### src/rtl/register_file_mp.sv
// Multi-port GPR file: async reads with optional write bypass, two write ports (port 1 wins), sequenced clear engine.
// Reads are zero-latency, writes land on the rising edge; a running clear drops writes at or above its pointer.
module register_file_mp #(
    parameter int REGISTER_DEPTH = 32,
    parameter int ADDR_WIDTH     = 5,
    parameter int DATA_WIDTH     = 32,
    parameter int NUM_RD_PORTS   = 2,
    parameter int BYPASS         = 1,
    parameter int ZERO_REG       = 1
) (
    input  logic                               clk,
    input  logic                               reset_b,
    input  logic [NUM_RD_PORTS*ADDR_WIDTH-1:0] rd_addr,
    output logic [NUM_RD_PORTS*DATA_WIDTH-1:0] rd_data,
    input  logic                               wr_en0,
    input  logic [ADDR_WIDTH-1:0]              wr_addr0,
    input  logic [DATA_WIDTH-1:0]              wr_data0,
    input  logic                               wr_en1,
    input  logic [ADDR_WIDTH-1:0]              wr_addr1,
    input  logic [DATA_WIDTH-1:0]              wr_data1,
    input  logic                               clr_req,
    output logic                               clr_busy,
    output logic                               clr_done
);

    localparam logic [ADDR_WIDTH:0]   REG_LIMIT = (ADDR_WIDTH+1)'(REGISTER_DEPTH);
    localparam logic [ADDR_WIDTH-1:0] LAST_PTR  = ADDR_WIDTH'(REGISTER_DEPTH - 1);

    typedef enum logic [1:0] {IDLE, CLEAR, DONE} clr_state_t;

    clr_state_t            state;
    logic [ADDR_WIDTH-1:0] clr_ptr;
    logic [DATA_WIDTH-1:0] regs [REGISTER_DEPTH];
    logic                  clearing;
    logic                  acc0;
    logic                  acc1;

    function automatic logic addr_ok(input logic [ADDR_WIDTH-1:0] a);
        addr_ok = ({1'b0, a} < REG_LIMIT) && !((ZERO_REG != 0) && (a == '0));
    endfunction

    // Entries below the clear pointer are already zeroed and may be rewritten.
    assign clearing = (state == CLEAR);
    assign acc0 = wr_en0 && addr_ok(wr_addr0) && (!clearing || (wr_addr0 < clr_ptr));
    assign acc1 = wr_en1 && addr_ok(wr_addr1) && (!clearing || (wr_addr1 < clr_ptr));

    always_ff @(posedge clk or negedge reset_b) begin
        if (!reset_b) begin
            state    <= IDLE;
            clr_ptr  <= '0;
            clr_busy <= 1'b0;
            clr_done <= 1'b0;
            for (int i = 0; i < REGISTER_DEPTH; i++) begin
                regs[i] <= '0;
            end
        end else begin
            for (int i = 0; i < REGISTER_DEPTH; i++) begin
                if (clearing && (clr_ptr == ADDR_WIDTH'(i))) begin
                    regs[i] <= '0;
                end else if (acc1 && (wr_addr1 == ADDR_WIDTH'(i))) begin
                    regs[i] <= wr_data1;
                end else if (acc0 && (wr_addr0 == ADDR_WIDTH'(i))) begin
                    regs[i] <= wr_data0;
                end
            end
            case (state)
                IDLE: begin
                    clr_done <= 1'b0;
                    if (clr_req) begin
                        state    <= CLEAR;
                        clr_ptr  <= '0;
                        clr_busy <= 1'b1;
                    end
                end
                CLEAR: begin
                    if (clr_ptr == LAST_PTR) begin
                        state    <= DONE;
                        clr_busy <= 1'b0;
                        clr_done <= 1'b1;
                    end else begin
                        clr_ptr <= clr_ptr + 1'b1;
                    end
                end
                DONE: begin
                    state    <= IDLE;
                    clr_done <= 1'b0;
                end
                default: begin
                    state    <= IDLE;
                    clr_busy <= 1'b0;
                    clr_done <= 1'b0;
                end
            endcase
        end
    end

    for (genvar k = 0; k < NUM_RD_PORTS; k++) begin : g_rd
        logic [ADDR_WIDTH-1:0] ra;
        logic [DATA_WIDTH-1:0] rv;

        assign ra = rd_addr[k*ADDR_WIDTH +: ADDR_WIDTH];

        // Port 1 bypass is applied last so it wins a double match.
        always_comb begin
            rv = '0;
            for (int i = 0; i < REGISTER_DEPTH; i++) begin
                if (ra == ADDR_WIDTH'(i)) rv = regs[i];
            end
            if ((ZERO_REG != 0) && (ra == '0)) rv = '0;
            if (BYPASS != 0) begin
                if (acc0 && (wr_addr0 == ra)) rv = wr_data0;
                if (acc1 && (wr_addr1 == ra)) rv = wr_data1;
            end
        end

        assign rd_data[k*DATA_WIDTH +: DATA_WIDTH] = rv;
    end

endmodule

### config.mk
export PLATFORM = asap7
export DESIGN_NAME = register_file_mp
export DESIGN_NICKNAME = d
export VERILOG_FILES = /design/src/rtl/register_file_mp.sv
export SDC_FILE = /design/constraint.sdc
export NUM_CORES = 2
export LEC_CHECK = 0
export BUFFER_PORTS_ARGS = -buffer_cell BUFx2_ASAP7_75t_R
export CAP_MARGIN = 25
export CORE_UTILIZATION = 30
export CORNER = TC
export DETAILED_ROUTE_END_ITERATION = 8
export SLEW_MARGIN = 20
export SYNTH_ARGS = -nofsm -noshare
export SYNTH_HDL_FRONTEND = slang
export SYNTH_SLANG_ARGS = --single-unit
export TNS_END_PERCENT = 30
### constraint.sdc
# times in ps, capacitances in fF
create_clock -name clk -period 926 [get_ports clk]
set_clock_uncertainty 20 [all_clocks]
set_input_delay 185.2 -clock clk [delete_from_list [all_inputs] [get_ports clk]]
set_output_delay 185.2 -clock clk [all_outputs]
set_load 1 [all_outputs]
# [After elaboration in Yosys (flattened, before gate mapping)]
# Index checks and enable logic that the tools add are counted.
[op_classes] bitwise=1 order_cmp=2 add_sub_neg=1 reduce_logical=146 mux=172 eq_ne=164
[op_table] cell="32-bit 2-to-1 mux" count=161
[op_table] cell="5-bit == test, second input constant" count=80
[op_table] cell="5-bit by 4-bit == test with 1-bit output, second input constant" count=40
[op_table] cell="1-bit logical AND" count=101
[op_table] cell="5-bit by 3-bit == test with 1-bit output, second input constant" count=20
[op_table] cell="3-bit nonzero test" count=31
[op_table] cell="5-bit by 2-bit == test with 1-bit output, second input constant" count=10
[op_table] cell="5-bit by 1-bit == test with 1-bit output, second input constant" count=5
[op_table] cell="5-bit == test" count=4
[op_table] cell="5-bit zero test" count=4
[op_table] cell="5-bit less-than comparator" count=2
[op_table] cell="5-bit 2-to-1 mux" count=2
[op_table] cell="5-bit case mux with 2 select lines" count=1
[op_table] cell="3-bit AND reduction" count=2
[op_table] cell="5-bit by 1-bit adder with 5-bit output, second input constant" count=1
[op_table] cell="1-bit 2-to-1 mux" count=4
[op_table] cell="2-bit 2-to-1 mux" count=2
[op_table] cell="2-bit inequality test, second input constant" count=2
[op_table] cell="2-bit case mux with 2 select lines" count=1
[op_table] cell="1-bit zero test" count=3
[op_table] cell="1-bit case mux with 3 select lines" count=1
[op_table] cell="2-bit by 1-bit == test with 1-bit output, second input constant" count=1
[op_table] cell="2-bit == test, second input constant" count=1
[op_table] cell="2-bit zero test" count=1
[op_table] cell="other kinds (5)" count=6
[word_totals] word_cells=521 inputBits=89 register_bits=1001 output_inout_bits=66

# [Logic depth before layout (Yosys ltp)]
[logic_depth] word_depth=35 depth_mapped=16

# [Worst setup path after synthesis]
# OpenSTA, ideal clock, no wires.
[synth_timing] path_type="input -> output" start="input rd_addr[5]" end="output rd_data[37]" path_buffers=2 slack_ps=102.4 cell_stages=14 arrival_ps=618.4 cell_sequence="BUFx6f INVx2 OR5x1 BUFx4f OA221x2 AO221x1 AO32x1 AO32x1 OA211x2 AO222x2 AO222x2 AOI211x1 OA222x2 OA222x2"
[synth_via] elab_chain_len=35 word_cells_on_any_way=70 cone_classes="eq/ne (33); mux (34); reduce/logical (3)"
[synth_rtl] item="start: declaration" line_no="13" source="input logic [NUM_RD_PORTS*ADDR_WIDTH-1:0] rd_addr,"
[synth_rtl] item="5-bit by 1-bit == test with 1-bit output" line_no="107" source="if (ra == ADDR_WIDTH'(i)) rv = regs[i];"
[synth_rtl] item="32-bit 2-to-1 mux (31 in a row)" line_no="107"
[synth_rtl] item="32-bit 2-to-1 mux" line_no="109" source="if ((ZERO_REG != 0) && (ra == '0)) rv = '0;"
[synth_rtl] item="32-bit 2-to-1 mux" line_no="111" source="if (acc0 && (wr_addr0 == ra)) rv = wr_data0;"
[synth_rtl] item="32-bit 2-to-1 mux (*)" line_no="112" source="if (acc1 && (wr_addr1 == ra)) rv = wr_data1;"
[synth_rtl] item="end: declaration" line_no="14" source="output logic [NUM_RD_PORTS*DATA_WIDTH-1:0] rd_data,"
# Mark *: on every way between the ends. The rest lies on a longest branch, timed or not.

# [Worst setup path after layout]
[layout_timing] start="input rd_addr[9]" end="output rd_data[58]"
# The elaborated chain is that of the path after synthesis.

==> run_results.csv <==
group,metric,value,unit
sta,maxSlewHeadroom,7.36,%
clocking,hold_buffers,0,
critical_path,critPathRequiredTime,721,ps
sta,setup_ws,-6.17,ps
layout,final_common_cell,"AO21x1",
clocking,insertion_delay,102,ps
synth,synthFlopType,"DFFASRHQNx1",
clocking,cts.clk_slew.worst_paths,17,ps
synth,synth_area_leaders,"DFFASRHQNx1 36%, AO22x1 12%, AO21x1 9.3%",
global_routing,grt_pass1_vias,77800,
critical_path,start_kind,"input port",
synth,ys_seq_area_share,36.0,%
synth,synth_seq_cells,1001,
clocking,clock-sinks,1001,
clocking,cts_tree,"done",
die,core_area,0.00350,mm2
global_routing,track_usage,14.0,%
synth,synth_cells,8062,
synth,synth_cell_type_count,41,
worst_hold_path,hold_path_class,"flip-flop to flip-flop",
detailed_routing,drt-pass1-iter-count,5,
sta,rsz0062_at_grt,"true",
layout,fin_nets,8825,
global_routing,grt_max_degree,109,
global_routing,grt-ovfl-total,0,
status,violations,"setup timing",
synth,synth_top_area_cell,"DFFASRHQNx1",
die,die_w,61.3,um
layout,drive_gt1_share,31.0,%
detailed_routing,drt_iter0_markers,3123,
power,finalPower,5.39,mW
die,pin_count,155,
clocking,clockRootBuffer,"BUFx16f",
power,powerDensity,4760,mW/mm2
clocking,clockBufferDepth,3,
sta,fin_crit_sh,101,%
global_routing,grt_pass1_wl,61300,um
die,initial_utilization,30.1,%
sta,slew_viol_final,0,
placement,dp_slack,-1.74,ps
detailed_routing,wl_per_cell,4.92,um
placement,routabilityCongestion,0.665,
critical_path,rrSetupSlack,279,ps
placement,dpl_cell_area,0.00110,mm2
clocking,numCtsBuffers,57,
sta,hold_viol,0,
critical_path,critical_path_arrival,727,ps
clocking,htreeDepth,2,
sta,timing.final.crit_period,932,ps
layout,final_area,0.00113,mm2
detailed_routing,wl_m4,8610,um
synth,async_flop_share,100,%
synth,syn_area_per_cell,0.131,um2
layout,layout_common_cells,"1124 x AO21x1, 1066 x AND2x2, 1001 x DFFASRHQNx1, 1001 x TIEHIx1, 996 x INVx1",
critical_path,r2r_start,"clr_ptr[0]",
worst_hold_path,hold_end,"clr_done",
flow_run,maxCapViolCount,0,
detailed_routing,wl_m2,13400,um
critical_path,reg2reg_depth,13,
detailed_routing,dr_wl_m3,21800,um
critical_path,critPathMaxFanout,25,
detailed_routing,drc,0,
worst_hold_path,whs_path_depth,2,
detailed_routing,ant_nets,0,
sta,worstMarginPinSlew,296,ps
critical_path,path_class,"input port to output pin",
sta,fin_setup_tns,-21.8,ps
detailed_routing,drt_wl_total,46500,um
die,rows,219,
die,chipHeight,61.3,um
power,p_leak,904,nW
layout,final_util,32.4,%
critical_path,timing.rr.end,"regs[22]",
synth,ys_warn_count,1,
status,outcome,"complete, but fails checks",
critical_path,cp-end-kind,"output pin",
synth,netlist_area,0.00105,mm2
sta,max_freq,1070,MHz
die,die_area,0.00376,mm2
synth,yosysTopAreaCellShare,36.0,%
placement,io_buffers,154,
layout,insertedDiodeCount,0,
placement,dp_hpwl,32400,um
layout,area_growth,7.44,%
detailed_routing,routed-via-count,96600,
sta,setup_viol,7,
power,vdd_drop_max,2.44,mV
detailed_routing,vias_per_cell,10.2,
worst_hold_path,min_from,"clr_done",
## repair_timing
item / CTS / global route
gates cloned: 0 / 1
pin swaps: 0 / 17
resized for setup: 1 / 19
endpoints found under the setup margin: 2 / 21
setup buffers: 0 / 2
## power breakdown
group | total (mW) | switching [mW] | internal, mW
sequential | 2.54 | 0.584 | 1.96
clock | 1.21 | 0.524 | 0.682
combinational | 1.65 | 0.862 | 0.784
total | 5.39 | 1.97 | 3.42
## state kept, by name (all words and copies together), names as in the netlist
signal    count
clr_busy      1
clr_done      1
clr_ptr       5
state         2
regs        992
## worst max path at each step
stage                     from           to  slack [ps]  cells past startpoint
floorplan           rd_addr[5]  rd_data[37]         102                     14
global placement    rd_addr[7]  rd_data[58]          -4                     15
detailed placement  rd_addr[7]  rd_data[58]          -2                     15
CTS                 rd_addr[5]  rd_data[58]         0.3                     16
global route        rd_addr[5]  rd_data[58]       -0.04                     16
finish              rd_addr[9]  rd_data[58]          -6                     15
## area by class of cell
cell class | count | area [um2]
Fill cell | 15800 | 2370
Multi-Input combinational cell | 5131 | 563
Sequential cell | 1001 | 379
Timing Repair Buffer | 546 | 52.9
Tie cell | 1001 | 43.8
Inverter | 998 | 43.7
Clock buffer | 78 | 27.7
Tap cell | 659 | 19.2
Clock inverter | 26 | 2.99
## layer usage
layer	GRT usage, %	share of wire (%)	up-vias
M7	0.235	0.22	-
M6	0.347	0.35	19
M5	4.38	5.2	81
M4	7.55	19	1385
M3	28.0	47	11500
M2	28.7	29	54300
M1	-	-	29400
## cells in the mapped netlist (3+ instances only)
cell type / n
AOI21x1: 32
AO32x1: 124
OA222x2: 171
OAI21x1: 75
XOR2x2: 14
NOR3x1: 5
AO31x2: 7
OR3x1: 88
NAND2x1: 70
MAJx2: 6
OR5x1: 25
AO222x2: 82
AOI22x1: 59
DFFASRHQNx1: 1001
BUFx6f: 3
AND4x1: 23
OR2x2: 77
AO21x1: 1124
OA22x2: 147
AOI211x1: 9
AO221x1: 68
BUFx2: 924
OR4x1: 73
OA21x2: 299
AND3x1: 139
AO22x1: 985
NOR2x1: 50
AND2x2: 1067
AOI221x1: 44
OAI22x1: 70
INVx1: 997
OA221x2: 12
OA211x2: 181
## metrics by stage
step           instances  hold slack, ps
3_5_place_dp        9297            50.9
5_1_grt             9440            50.2
3_3_place_gp        9291            50.9
2_1_floorplan       9062            49.5
4_1_cts             9401            50.8
6_report            9440            50.9
## worst max-delay path, stage by stage
cell and delay (ps):
BUFx3 20, BUFx12f 23, INVx1 20, OR3x1 33
OR3x1 38, BUFx6f 28, OA22x2 40, OA211x2 36
OA211x2 46, AO222x2 46, AO222x2 44, AOI211x1 27
OA222x2 43, OA222x2 39, BUFx3 21
## logic make-up after synthesis
| group | after synthesis | synth area share (%) |
|---|---|---|
| flip-flops | 1001 | 36.0 |
| buffers and inverters | 1929 | 10.6 |
| other | 1 | 0.00415 |
| XOR/XNOR | 14 | 0.213 |
| AND/OR/NAND/NOR | 1621 | 13.7 |
| AO/OA/AOI/OAI | 3490 | 39.4 |
| adder cells (fa/ha/maj) | 6 | 0.0747 |
Note: power is estimated with default switching activity, not from simulation.
